## src/rtl/mem_write_checker_exp_fifo.sv

```systemverilog
// Circular-buffer FIFO holding expected writes; head shows the oldest entry.
// A count register tells full from empty; flush drops everything in one edge.
module exp_fifo #(
    parameter int DEPTH = 4,
    parameter int WIDTH = 64
) (
    input  logic                         clk,
    input  logic                         reset_n,
    input  logic                         flush,
    input  logic                         push,
    input  logic [WIDTH-1:0]             din,
    input  logic                         pop,
    output logic [WIDTH-1:0]             head,
    output logic                         full,
    output logic                         empty,
    output logic [$clog2(DEPTH+1)-1:0]   count
);

    localparam int PTR_W = (DEPTH > 1) ? $clog2(DEPTH) : 1;
    localparam int CNT_W = $clog2(DEPTH+1);
    localparam logic [PTR_W-1:0] PTR_LAST = PTR_W'(DEPTH-1);

    logic [WIDTH-1:0] mem [DEPTH];
    logic [PTR_W-1:0] rd_ptr;
    logic [PTR_W-1:0] wr_ptr;
    logic [CNT_W-1:0] cnt;
    logic             do_push;
    logic             do_pop;

    function automatic logic [PTR_W-1:0] ptr_next(input logic [PTR_W-1:0] p);
        return (p == PTR_LAST) ? '0 : p + PTR_W'(1);
    endfunction

    assign full    = (cnt == CNT_W'(DEPTH));
    assign empty   = (cnt == '0);
    assign count   = cnt;
    assign head    = mem[rd_ptr];
    assign do_push = push && !full && !flush;
    assign do_pop  = pop && !empty && !flush;

    always_ff @(posedge clk or negedge reset_n) begin
        if (!reset_n) begin
            rd_ptr <= '0;
            wr_ptr <= '0;
            cnt    <= '0;
        end else if (flush) begin
            rd_ptr <= '0;
            wr_ptr <= '0;
            cnt    <= '0;
        end else begin
            if (do_push) wr_ptr <= ptr_next(wr_ptr);
            if (do_pop)  rd_ptr <= ptr_next(rd_ptr);
            if (do_push && !do_pop)      cnt <= cnt + CNT_W'(1);
            else if (do_pop && !do_push) cnt <= cnt - CNT_W'(1);
        end
    end

    // Storage needs no reset: an entry is only read after it has been written.
    always_ff @(posedge clk) begin
        if (do_push) mem[wr_ptr] <= din;
    end

endmodule

```

## config.mk

```make
export PLATFORM = ihp-sg13g2
export DESIGN_NAME = exp_fifo
export DESIGN_NICKNAME = d
export VERILOG_FILES = /design/src/rtl/mem_write_checker_exp_fifo.sv
export SDC_FILE = /design/constraint.sdc
export NUM_CORES = 1
export LEC_CHECK = 0
export BUFFER_PORTS_ARGS = -buffer_cell sg13g2_buf_1
export CORE_UTILIZATION = 30
export CTS_BUF_LIST = sg13g2_buf_2
export DETAILED_ROUTE_END_ITERATION = 10
export SETUP_SLACK_MARGIN = 0.15
export SLEW_MARGIN = 20
export SYNTH_ARGS = -nofsm -noshare
export SYNTH_HDL_FRONTEND = slang
export SYNTH_SLANG_ARGS = --single-unit
```

## constraint.sdc

```tcl
create_clock -name clk -period 2.4 [get_ports clk]
set_input_delay 0.48 -clock clk [delete_from_list [all_inputs] [get_ports clk]]
set_output_delay 0.48 -clock clk [all_outputs]
set_load 0.02 [all_outputs]
```

---- Yosys cells after proc, flatten, opt, wreduce, memory -nomap -nowiden ----
Memories as Yosys holds them, arrays and structs flattened.
Cells that the tools add are included.
storage, ports and cells
  bits in registers ....................... 7
  input bits .............................. 69
  latch bits .............................. 0
  bits in read-only memories .............. 0
  memories kept ........................... 1
  logic and storage cells ................. 37
  bits in writable memories ............... 256
  output and inout bits ................... 69
cells by class
  reductions and logical operators ........ 15
  shifts and indexed selects .............. 0
  order comparisons ....................... 0
  muxes and demuxes ....................... 11
  equal/unequal tests ..................... 3
  multiply operators ...................... 0
  add/subtract/negate cells ............... 4
  divide/modulo/power cells ............... 0
  bitwise gates (word level) .............. 0
memory list
  memory  words  width  rd ports  clocked after Yosys merged registers in  wr ports  RTL line  source
  mem     4      64     1         0                                        1         23        logic [WIDTH-1:0] mem [DEPTH];
operator list
  cell                                               number
  2-to-1 mux 2 bit                                   6
  2-to-1 mux 3 bit                                   3
  logical AND 1 bit                                  6
  logical NOT 1 bit                                  5
  adder 2 x 1 -> 2 bit (second input constant)       2
  equality test 2 bit (second input constant)        2
  nonzero test 2 bit                                 2
  adder 3 x 1 -> 3 bit (second input constant)       1
  equality test 3 bit (second input constant)        1
  logical NOT 3 bit                                  1
  nonzero test 3 bit                                 1
  subtractor 3 x 1 -> 3 bit (second input constant)  1
  2-to-1 mux 1 bit                                   2

---- Depth between registers and ports, before layout ----
Gate-level depths: netlist of run 1.
  depth in word-level cells ............... 9
  mapped depth ............................ 8
  gate-level depth less buffers ........... 5

---- Worst setup path after synthesis of run 1 ----
Ideal clock, no wire load.
  path kind ............................... reg2out
  start ................................... reg rd_ptr[0]
  end ..................................... out head[14]
  setup slack ............................. 1.057 ns
  cell stages (with the launch flop) ...... 5
  data arrival time ....................... 0.863 ns
  required time ........................... 1.920 ns
  cell sequence ........................... dfrbpq_1 buf_1 buf_4 buf_4 mux4_1
on the way
  longest elaborated chain between the ends .. 1
ends and longest elaborated chain
  what                    RTL line  source
  from (decl)             24        logic [PTR_W-1:0] rd_ptr;
  from (signal assigned)  52        if (do_pop) rd_ptr <= ptr_next(rd_ptr);
  memory (4 x 64 bit)     --
  to (decl)               13        output logic [WIDTH-1:0] head,
Every way passes these cells.

---- Worst setup path in the final report of run 1 ----
  start ................................... reg rd_ptr[0]
  end ..................................... out head[16]
The elaborated chain is that of the path after synthesis.

==> results of run 1 <==
-- repair_timing --
item                       4_1_cts  5_1_grt
gates cloned                     0        0
setup endpoints to repair        7       52
hold buffers                     0        0
gates resized for setup          2        2
pin swaps                        0        0
-- flip-flops by register name (all words and copies together) (netlist names) --
| name | flops |
|---|---|
| wr_ptr | 2 |
| count | 3 |
| mem | 256 |
| rd_ptr | 2 |
-- final timing paths --
| path | depth (start not counted) | start | slack [ns] | to |
|---|---|---|---|---|
| max in group asynchronous | 1 | reset_n | 2.05 | wr_ptr[1]$_DFFE_PN0P_ |
| max reg2reg | 7 | count[0]$_DFFE_PN0P_ | 0.83 | mem[0][24]$_DFFE_PP_ |
| min reg2reg | 1 | mem[2][0]$_DFFE_PP_ | 0.32 | mem[2][0]$_DFFE_PP_ |
| min | 2 | din[8] | 0.19 | mem[1][8]$_DFFE_PP_ |
| max | 4 | rd_ptr[0]$_DFFE_PN0P_ | 0.40 | head[16] |
| min in group asynchronous | 1 | reset_n | 0.31 | count[0]$_DFFE_PN0P_ |
-- layout by cell type, fill, tap and decap left out, drive strengths merged, types with 3 or more instances in the layout --
cell and instances:
buf 302, nand2 5, nor3 3, mux4 64
nor2 8, dfrbpq 263, and2 3, a21oi 3
o21ai 5, tiehi 256, mux2 256, xnor2 4
inv 39, a221oi 3
-- area by class of cell --
class	count	area, um^2
sequential	263	12900
timing repair buffer	205	1600
clock inverter	31	185
fill	4382	46000
tie	256	1860
inverter	8	50.8
clock buffer	97	880
multi-input combinational	362	7520
-- routing by layer --
layer / routed length [um] / vias to the layer above / track usage (%)
Metal5: 18 / - / 0
Metal4: 449 / 2 / 0.0690
Metal3: 17700 / 40 / 9.34
Metal2: 19800 / 2903 / 12.6
Metal1: - / 3585 / -
-- through the flow --
stage               hold WS (ns)  setup slack (ns)
floorplan                  0.299              1.06
global placement           0.308             0.569
detailed placement         0.310             0.577
CTS                        0.145             0.186
global route              0.0815             0.175
finish                     0.190             0.399
-- logic make-up (layout without fill, tap and decap cells) --
logic type             count (synthesis)  count (layout)  share of synthesized area (%)
other                                  1             256                         0.0334
multiplexers                         320             320                           32.7
XOR/XNOR                               4               4                          0.267
AO/OA/AOI/OAI                         12              12                          0.618
flip-flops                           263             263                           59.3
buffers and inverters                 58             341                           5.96
AND/OR/NAND/NOR                       26              26                           1.11
-- power by group --
part / switching (W) / total (W) / internal (W)
Clock: 0.00115 / 0.00199 / 0.000833
Sequential: 0.000402 / 0.00791 / 0.00751
Combinational: 0.000726 / 0.00178 / 0.00106
-- worst max-delay path, delay by kind of cell (launching register included) --
kind,cells,cell delay [ns]
buffers and inverters,3,0.49
flip-flops,1,0.28
multiplexers,1,0.25
==> impl_results.md, run 1 <==
- Status: finished with violations
- Failing checks: fanout limit
- Placed cells: around 1100
- Seq/Total Area, Yosys: 59.3%
- Most frequent cell after synthesis: dfrbpq_1
- Overflow after GRT: 0
- Pwr dens: 467 mW/mm^2
- ANT cells: 0
- Number of distinct library cells after synthesis: 32
- Final hold violations: 0
- Worst setup SP type: flop
- Worst Path Max Fanout: 7
- Final worst path period share: 83.4%
- GPL Wtd Cong: approximately 0.5
- Via count: approximately 6500
- Syn Area/Cell: 31.7 um^2
- Final setup fails: 0
- Worst skew pair latency: 0.51 ns
- Clock sinks: 263
- Setup TNS: 0 ns
- Largest net degree at the start of global routing: 17
- CP Data Required Time: roughly 1.9 ns
- Boundary Pins: between 100 and 150
- Flops & latches, synth: 263
- Routed length per instance: 31.1 um
- TritonCTS Buffers: 83
- Max Slew Vio Count: 0
- Pwr Total: approximately 0.012 W
- Final ANT Viol Nets: 0
- Hold Path Class: input pin to flop
- Minimum clock period: between 2 and 2.5 ns
- IO buf count: approximately 140
- Worst slew pin tran: between 0.3 and 0.4 ns
- H-tree depth: 4
- Die height: just over 300 um
- Placed Area: approximately 0.024 mm^2
- Clk buf depth: 3
- Core area: slightly above 0.07 mm^2
- Cell taking the most area after synthesis: dfrbpq_1
- Chip width: 304 um
- Share of layout cells above drive strength 1: roughly 11%
- Syn-to-layout area delta: 15.1%
- Final wirelength: 38000 um
- Final instance area: 0.0250 mm^2
- Initial DRC Count: around 240
- Nets@finish: around 1200
- Synth area leaders: dfrbpq_1, mux2_1, mux4_1, buf_16, buf_8
- Max-cap violations: 0
- Clk root buf: buf_2
- Slowest cell on crit path: dfrbpq_2
- Mapped Area: approximately 0.022 mm^2
- HPWL after detailed placement: approximately 28000 um
- Cell Rows: 70
- Final Util: between 30% and 40%
- Peak Freq: about 500 MHz
- Initial antenna violation count: 1
- CP max stage delay: 0.28 ns
- Starting density of the core: between 30% and 40%
- # Post-CTS Setup Buffers: 0
- N_taps: 0
- Peak supply drop: between 5 and 6 mV
- Total GRT Usage: under 10%
- Clock skew: between 0.03 and 0.04 ns
- DRT Pass-1 Iters: 4
- Crit path cell chain: buf_2 -> buf_8 -> mux4_1 -> buf_1
- Relative slew slack: a little under nine tenths
- Via density per instance: 5.34
- Post-synth top flop: dfrbpq_1
- CTS tree: done
- Setup CP Type: flop to output pin
- Yosys Warn Count: 1
- Synth cell count leaders: dfrbpq_1, mux2_1, mux4_1
- First-pass GRT wire length: 57400 um
- RSZ-0062 raised after global routing: no
- Pleak: 3010 nW
- Max-fanout violation count: 1
- CTS clock-pin slew for the worst setup and hold paths: 0.05 ns
- DRC Markers: 0
- Fin cells: 1222
- Post-synth top area share: 59.3%
- Gate Count Post-Synth: 684
- Die ar.: about 0.092 mm^2
- Vias in the first global route: approximately 7600
- CP Capture Type: output pin
- CP arrival: approximately 1.5 ns
(Power assumes the default switching activity.)
==> run 2, diff against run 1 <==
==> constraint.sdc (replaced) <==
create_clock -name clk -period 1.8 [get_ports clk]
set_input_delay 0.36 -clock clk [delete_from_list [all_inputs] [get_ports clk]]
set_output_delay 0.36 -clock clk [all_outputs]
set_load 0.02 [all_outputs]
==> run 2 against run 1 <==
Compared with the run above: the run still ends with fanout limit unresolved; critical endpoint is now head[57]; die area stayed put; worst setup slack got worse by 0.32 ns; sequential power up 34%; worst hold slack lost 0.052 ns; sequential share of layout area shrank 4.0 points; via count increased by 6.4%; highest routed layer unchanged; power is 37% higher; count of clock-buffer cells in the layout did not move; global-route usage barely moved; routed wire length up 1.8%.
==> impl_results.md, run 2 (synthesis results as in run 1) <==
- Max-cap violations: 0 (unchanged)
- Via density per instance: 5.27 (was 5.34)
- Most frequent cells in the layout: dfrbpq_1, tiehi, mux2_1, buf_2, buf_1 (was dfrbpq_1, tiehi, mux2_1, buf_1, buf_2)
- Peak supply drop: 7.40 mV (was 5.14 mV)
- DRC Markers: 0 (unchanged)
- Via count: 6946 (was 6530)
- Fin cells: 1318 (was 1222)
- Routed length per instance: 29.4 um (was 31.1 um)
- CTS tree: done (unchanged)
- Crit path cell chain: buf_8 -> buf_16 -> buf_16 -> mux4_1 -> buf_8 (was buf_2 -> buf_8 -> mux4_1 -> buf_1)
- Max-fanout violation count: 1 (unchanged)
- Pwr dens: 593 mW/mm^2 (was 467 mW/mm^2)
- Slowest cell on crit path: mux4_1 (was dfrbpq_2)
- ANT cells: 0 (unchanged)
- Placed cells: 1110 (was 1094)
- Overflow after GRT: 0 (unchanged)
- Final ANT Viol Nets: 0 (unchanged)
- Worst skew pair latency: 0.54 ns (was 0.51 ns)
- Worst Hold Launch: push (was din[8])
- Clk root buf: buf_2 (unchanged)
- Failing checks: fanout limit (unchanged)
- Largest net degree at the start of global routing: 17 (unchanged)
- Worst setup SP type: flop (unchanged)
- Boundary Pins: 138 (unchanged)
- Starting density of the core: 30.6% (unchanged)
- Status: finished with violations (unchanged)
- Worst R2R Start: count[1]$_DFFE_PN0P_ (was count[0]$_DFFE_PN0P_)
- Die height: 304 um (unchanged)
- Nets@finish: 1342 (was 1248)
- CP arrival: 1.36 ns (was 1.52 ns)
- Filler cell count: 4306 (was 4382)
- Pwr Total: 0.0161 W (was 0.0117 W)
- Pleak: 2920 nW (was 3010 nW)
- CP Capture Type: output pin (unchanged)
- Clock skew: 0.0533 ns (was 0.0325 ns)
- Final hold violations: 0 (unchanged)
- CP top delay family: buffers and inverters (unchanged)
- Most flops, register: mem (unchanged)
- HPWL after detailed placement: 28300 um (about the same)
- Peak Freq: roughly 580 MHz
- Max Slew Vio Count: 0 (unchanged)
- Setup CP Type: flop to output pin (unchanged)
- Die ar.: 0.0924 mm^2 (unchanged)
- Buffer and inverter count on the worst path: 4 (was 3)
- Worst slew pin tran: 0.288 ns (was 0.366 ns)
- Initial DRC Count: 243 (was 244)
- H-tree depth: 4 (unchanged)
- Final worst path period share: between 90% and 100%
- CP Data Required Time: 1.44 ns (was 1.92 ns)
- Core area: 0.0710 mm^2 (unchanged)
- Worst Path Max Fanout: 8 (was 7)
- CP max stage delay: 0.27 ns (was 0.28 ns)
- Final setup fails: 0 (unchanged)
- Final wirelength: 38700 um (was 38000 um)
- Initial antenna violation count: 1 (unchanged)
- Vias in the first global route: 7733 (was 7550)
- N_taps: 0 (unchanged)
- TritonCTS Buffers: 85 (was 83)
- Clk buf depth: 3 (unchanged)
- Max FFs per register: 256 (unchanged)
- Cell Rows: 70 (unchanged)
- Hold Path Class: input pin to flop (unchanged)
- RSZ-0062 raised after global routing: yes (was no)
- Clock sinks: 263 (unchanged)
- First-pass GRT wire length: 58000 um (was 57400 um)
- Total GRT Usage: 5.47% (was 5.43%)
- CTS clock-pin slew for the worst setup and hold paths: 0.06 ns (was 0.05 ns)
- Most common cell after layout, fill and taps aside: dfrbpq_1 (unchanged)
- Relative slew slack: 88.5% (was 85.4%)
- IO buf count: 137 (unchanged)
- Minimum clock period: around 1.7 ns
- DRT Pass-1 Iters: 4 (unchanged)
- Share of layout cells above drive strength 1: 17.9% (was 11.2%)
- Chip width: 304 um (unchanged)
- Syn-to-layout area delta: 24.7% (was 15.1%)
- GPL Wtd Cong: 0.494 (was 0.500)
- CP startpoint: rd_ptr[0]$_DFFE_PN0P_ (unchanged)
## run 2: changes by cell type in the layout (fill, tap and decap cells not counted)
cell / change
buf_4: +3
buf_8: +20
dfrbpq_2: +1
dfrbpq_1: -1
inv_4: +2
inv_2: +5
inv_1: -3
buf_16: +8
buf_2: +59
nor3_2: +1
nor3_1: -1
dlygate4sd3_1: +66
buf_1: -64
## run 2: through the flow
step	cell area [um^2]	setup TNS [ns]	hold WS [ns]	util, %	worst slack, ns
6_report	27100	0	0.138	38.1	0.0767
5_1_grt	27100	-4.32	0.0283	38.1	-0.118
3_3_place_gp	24100	0	0.308	33.9	0.142
3_5_place_dp	24100	0	0.310	33.9	0.139
2_1_floorplan	23600	0	0.299	-	0.577
4_1_cts	25800	0	0.00474	36.3	0.0148
## run 2: worst register-to-register path: stages (launching register included)
cell and delay (ns):
dfrbpq_1 0.22, nor2_2 0.06, nand2_2 0.06, inv_4 0.05, nor4_2 0.21, buf_2 0.20
buf_1 0.24, mux2_1 0.21
## run 2: power by group
group / internal [W] / switching, W / total [W]
sequential: 0.0100 / 0.000547 / 0.0106
combinational: 0.00176 / 0.00101 / 0.00277
clock: 0.00113 / 0.00160 / 0.00273
total: 0.0129 / 0.00315 / 0.0161
## run 2: layer usage
metal   global-route usage [%]  wire [um]
Metal2                    12.8      20500
Metal3                    9.33      17800
Metal4                  0.0506        389
Metal5                       0         18
## run 2: final cells by class
class / count / area, um^2 / share of cell area (%)
clock buffer: 97 / 880 / 3.25
clock inverter: 35 / 227 / 0.838
inverter: 8 / 50.8 / 0.188
multi-input combinational: 362 / 7530 / 27.8
sequential: 263 / 12900 / 47.6
tie: 256 / 1860 / 6.87
timing repair buffer: 297 / 3630 / 13.4
## run 2: repair_timing
action	in CTS	in global routing
hold endpoints to repair	1	224
endpoints found under the setup margin	65	89
resized for setup	106	23
hold buffers	1	65
setup buffers	5	5
## run 2: worst paths after layout
check | end | slack (ns) | cells past startpoint
max in group asynchronous | rd_ptr[1]$_DFFE_PN0P_ | 1.58 | 1
min in group asynchronous | count[0]$_DFFE_PN0P_ | 0.17 | 1
hold reg to reg | mem[3][28]$_DFFE_PP_ | 0.32 | 1
hold / removal | count[0]$_DFFE_PN0P_ | 0.14 | 3
setup / recovery | head[57] | 0.08 | 5
setup reg to reg | mem[0][24]$_DFFE_PP_ | 0.42 | 7
==> run 3, diff against run 2 <==
--- a/config.mk
+++ b/config.mk
@@ -6,7 +6,7 @@
 export NUM_CORES = 1
 export LEC_CHECK = 0
 export BUFFER_PORTS_ARGS = -buffer_cell sg13g2_buf_1
-export CORE_UTILIZATION = 30
+export CORE_UTILIZATION = 40
 export CTS_BUF_LIST = sg13g2_buf_2
 export DETAILED_ROUTE_END_ITERATION = 10
 export SETUP_SLACK_MARGIN = 0.15
==> run 3 against run 2 <==
Compared with the run above: the flow still finishes with violations (fanout limit); critical path depth fell by 1; global-route usage rose by 1.0 points; power fell by 2.2%; first-iteration DRC count fell by 20%; critical endpoint is now head[10].
==> impl_results.md, run 3 (synthesis results as in run 1) <==
- Placed cells: 1099 (was 1110)
- Share of layout cells above drive strength 1: 18.2% (was 17.9%)
- RSZ-0062 raised after global routing: yes (unchanged)
- CP Capture Type: output pin (unchanged)
- GRT Max-Usage Layer: Metal2 (unchanged)
- Clock sinks: 263 (unchanged)
- Via density per instance: 5.39 (was 5.27)
- H-tree depth: 4 (unchanged)
- Status: finished with violations (unchanged)
- Peak supply drop: 5.66 mV (was 7.40 mV)
- DRT Pass-1 Iters: 4 (unchanged)
- WHS: 0.102 ns (was 0.138 ns)
- Worst slew pin tran: 0.305 ns (was 0.288 ns)
- Fin cells: 1226 (was 1318)
- Most common cell after layout, fill and taps aside: dfrbpq_1 (unchanged)
- Final setup fails: 0 (unchanged)
- Setup TNS: 0 ns (unchanged)
- Hold_buf cts: 0 (was 1)
- Buffer and inverter count on the worst path: 3 (was 4)
- Crit path cell chain: buf_16 -> buf_8 -> mux4_1 -> buf_2 (was buf_8 -> buf_16 -> buf_16 -> mux4_1 -> buf_8)
- Pwr dens: 613 mW/mm^2 (was 593 mW/mm^2)
- Clk root buf: buf_2 (unchanged)
- CP max stage delay: 0.26 ns (was 0.27 ns)
- Worst R2R Start: count[0]$_DFFE_PN0P_ (was count[1]$_DFFE_PN0P_)
- CP Data Required Time: 1.44 ns (about the same)
- Metal3 Use GR: 11.5% (was 9.33%)
- Most flops, register: mem (unchanged)
- Max Slew Vio Count: 0 (unchanged)
- CTS tree: done (unchanged)
- Final Util: 47.8% (was 38.1%)
- Worst skew pair latency: 0.47 ns (was 0.54 ns)
- ANT cells: 0 (unchanged)
- Nets@finish: 1253 (was 1342)
- Total GRT Usage: 6.49% (was 5.47%)
- TritonCTS Buffers: 82 (was 85)
- Worst Path Max Fanout: 8 (unchanged)
- WHS Path Cells: 2 (was 3)
- Chip width: 268 um (was 304 um)
- CP arrival: 1.28 ns (was 1.36 ns)
- Clock skew: 0.0178 ns (was 0.0533 ns)
- Max-fanout violation count: 1 (unchanged)
- Hold endpoint: count[1]$_DFFE_PN0P_ (was count[0]$_DFFE_PN0P_)
- Overflow after GRT: 0 (unchanged)
- Largest net degree at the start of global routing: 17 (unchanged)
- Routed length per instance: 28.9 um (was 29.4 um)
- Worst Hold Launch: flush (was push)
- Final ANT Viol Nets: 0 (unchanged)
- Metal3 WL: 17000 um (was 17800 um)
- Starting density of the core: 40.5% (was 30.6%)
- N_taps: 0 (unchanged)
- Syn-to-layout area delta: 17.9% (was 24.7%)
- Hold Path Class: input pin to flop (unchanged)
- Via count: 6612 (was 6946)
- Setup CP Type: flop to output pin (unchanged)
- Pleak: 1900 nW (was 2920 nW)
- Worst setup SP type: flop (unchanged)
- Metal4 WL: 316 um (was 389 um)
- Die ar.: 0.0718 mm^2 (was 0.0924 mm^2)
- HPWL after detailed placement: 26200 um (was 28300 um)
- Boundary Pins: 138 (unchanged)
- Final wirelength: 35500 um (was 38700 um)
- Max-cap violations: 0 (unchanged)
- Core area: 0.0536 mm^2 (was 0.0710 mm^2)
- Vias in the first global route: 7701 (was 7733)
- DRC Markers: 0 (unchanged)
- Most frequent cells in the layout: dfrbpq_1, tiehi, mux2_1, buf_2, buf_1 (unchanged)
- Minimum clock period: 1.64 ns (was 1.72 ns)
- DRT Metal2 WL: 18100 um (was 20500 um)
- Clk buf depth: 3 (unchanged)
- Initial antenna violation count: 1 (unchanged)
- Metal2 GRT Util: 14.7% (was 12.8%)
- IO buf count: 137 (unchanged)
- Failing checks: fanout limit (unchanged)
- Max FFs per register: 256 (unchanged)
- Initial DRC Count: 195 (was 243)
- Final hold violations: 0 (unchanged)
- First-pass GRT wire length: 54500 um (was 58000 um)
- Reg2Reg Capture Point: mem[0][30]$_DFFE_PP_ (was mem[0][24]$_DFFE_PP_)
- Slowest cell on crit path: mux4_1 (unchanged)
- CP top delay family: buffers and inverters (unchanged)
- Reg2reg path depth: 7 (unchanged)
- Cell Rows: 61 (was 70)
- Final worst path period share: 91.1% (was 95.7%)
- R2r setup slk: 0.46 ns (was 0.42 ns)
- Peak Freq: 610 MHz (was 580 MHz)
- GPL Wtd Cong: 0.505 (was 0.494)
- Die height: 268 um (was 304 um)
- GRT Metal4 Usage: 0.0479% (was 0.0506%)
- CTS clock-pin slew for the worst setup and hold paths: 0.05 ns (was 0.06 ns)
- Relative slew slack: 87.8% (was 88.5%)
## run 3: changes by cell type in the layout (fill, tap and decap cells not counted), moves of 4 or more
| cell | change |
|---|---|
| buf_8 | -5 |
| buf_1 | -17 |
| inv_1 | +4 |
| dlygate4sd3_1 | -66 |
| inv_2 | -7 |
## run 3: where the power goes
part           internal (W)  switching, W
logic               0.00159      0.000960
registers            0.0100      0.000533
clock network       0.00110       0.00150
## run 3: layout make-up
type | instances | area, um^2
clock inverter | 29 | 165
timing repair buffer | 211 | 2230
multi-input combinational | 362 | 7530
sequential | 263 | 12900
fill | 2961 | 28000
clock buffer | 97 | 880
tie | 256 | 1860
inverter | 8 | 50.8
## run 3: worst max-delay path by stage
| stage | start | end | slack, ns | cells past startpoint |
|---|---|---|---|---|
| 3_5_place_dp | push | mem[1][30]$_DFFE_PP_ | 0.22 | 7 |
| 5_1_grt | rd_ptr[0]$_DFFE_PN0P_ | head[2] | 0.009 | 4 |
| 6_report | rd_ptr[0]$_DFFE_PN0P_ | head[10] | 0.16 | 4 |
| 3_3_place_gp | push | mem[1][30]$_DFFE_PP_ | 0.21 | 7 |
| 2_1_floorplan | rd_ptr[0]$_DFFE_PN0P_ | head[14] | 0.58 | 4 |
| 4_1_cts | rd_ptr[0]$_DFFE_PN0P_ | head[2] | 0.11 | 4 |
## run 3: what timing repair did
item,in CTS,in global routing
setup endpoints to repair,62,66
setup buffers,1,0
resized for setup,114,10
## run 3: per-layer routing
metal	share of wire (%)	vias up
Metal1	-	3604
Metal2	51	2969
Metal3	48	37
Metal4	0.89	2
Metal5	0.039	-
## run 3: per-stage QoR
stage,setup WS [ns],cell area (um^2),total power (W)
after floorplan,0.577,23600,0.0124
after global placement,0.205,24000,0.0130
after detailed placement,0.218,24000,0.0130
after CTS,0.106,25500,0.0158
after global routing,0.00870,25600,0.0164
final,0.159,25600,0.0157
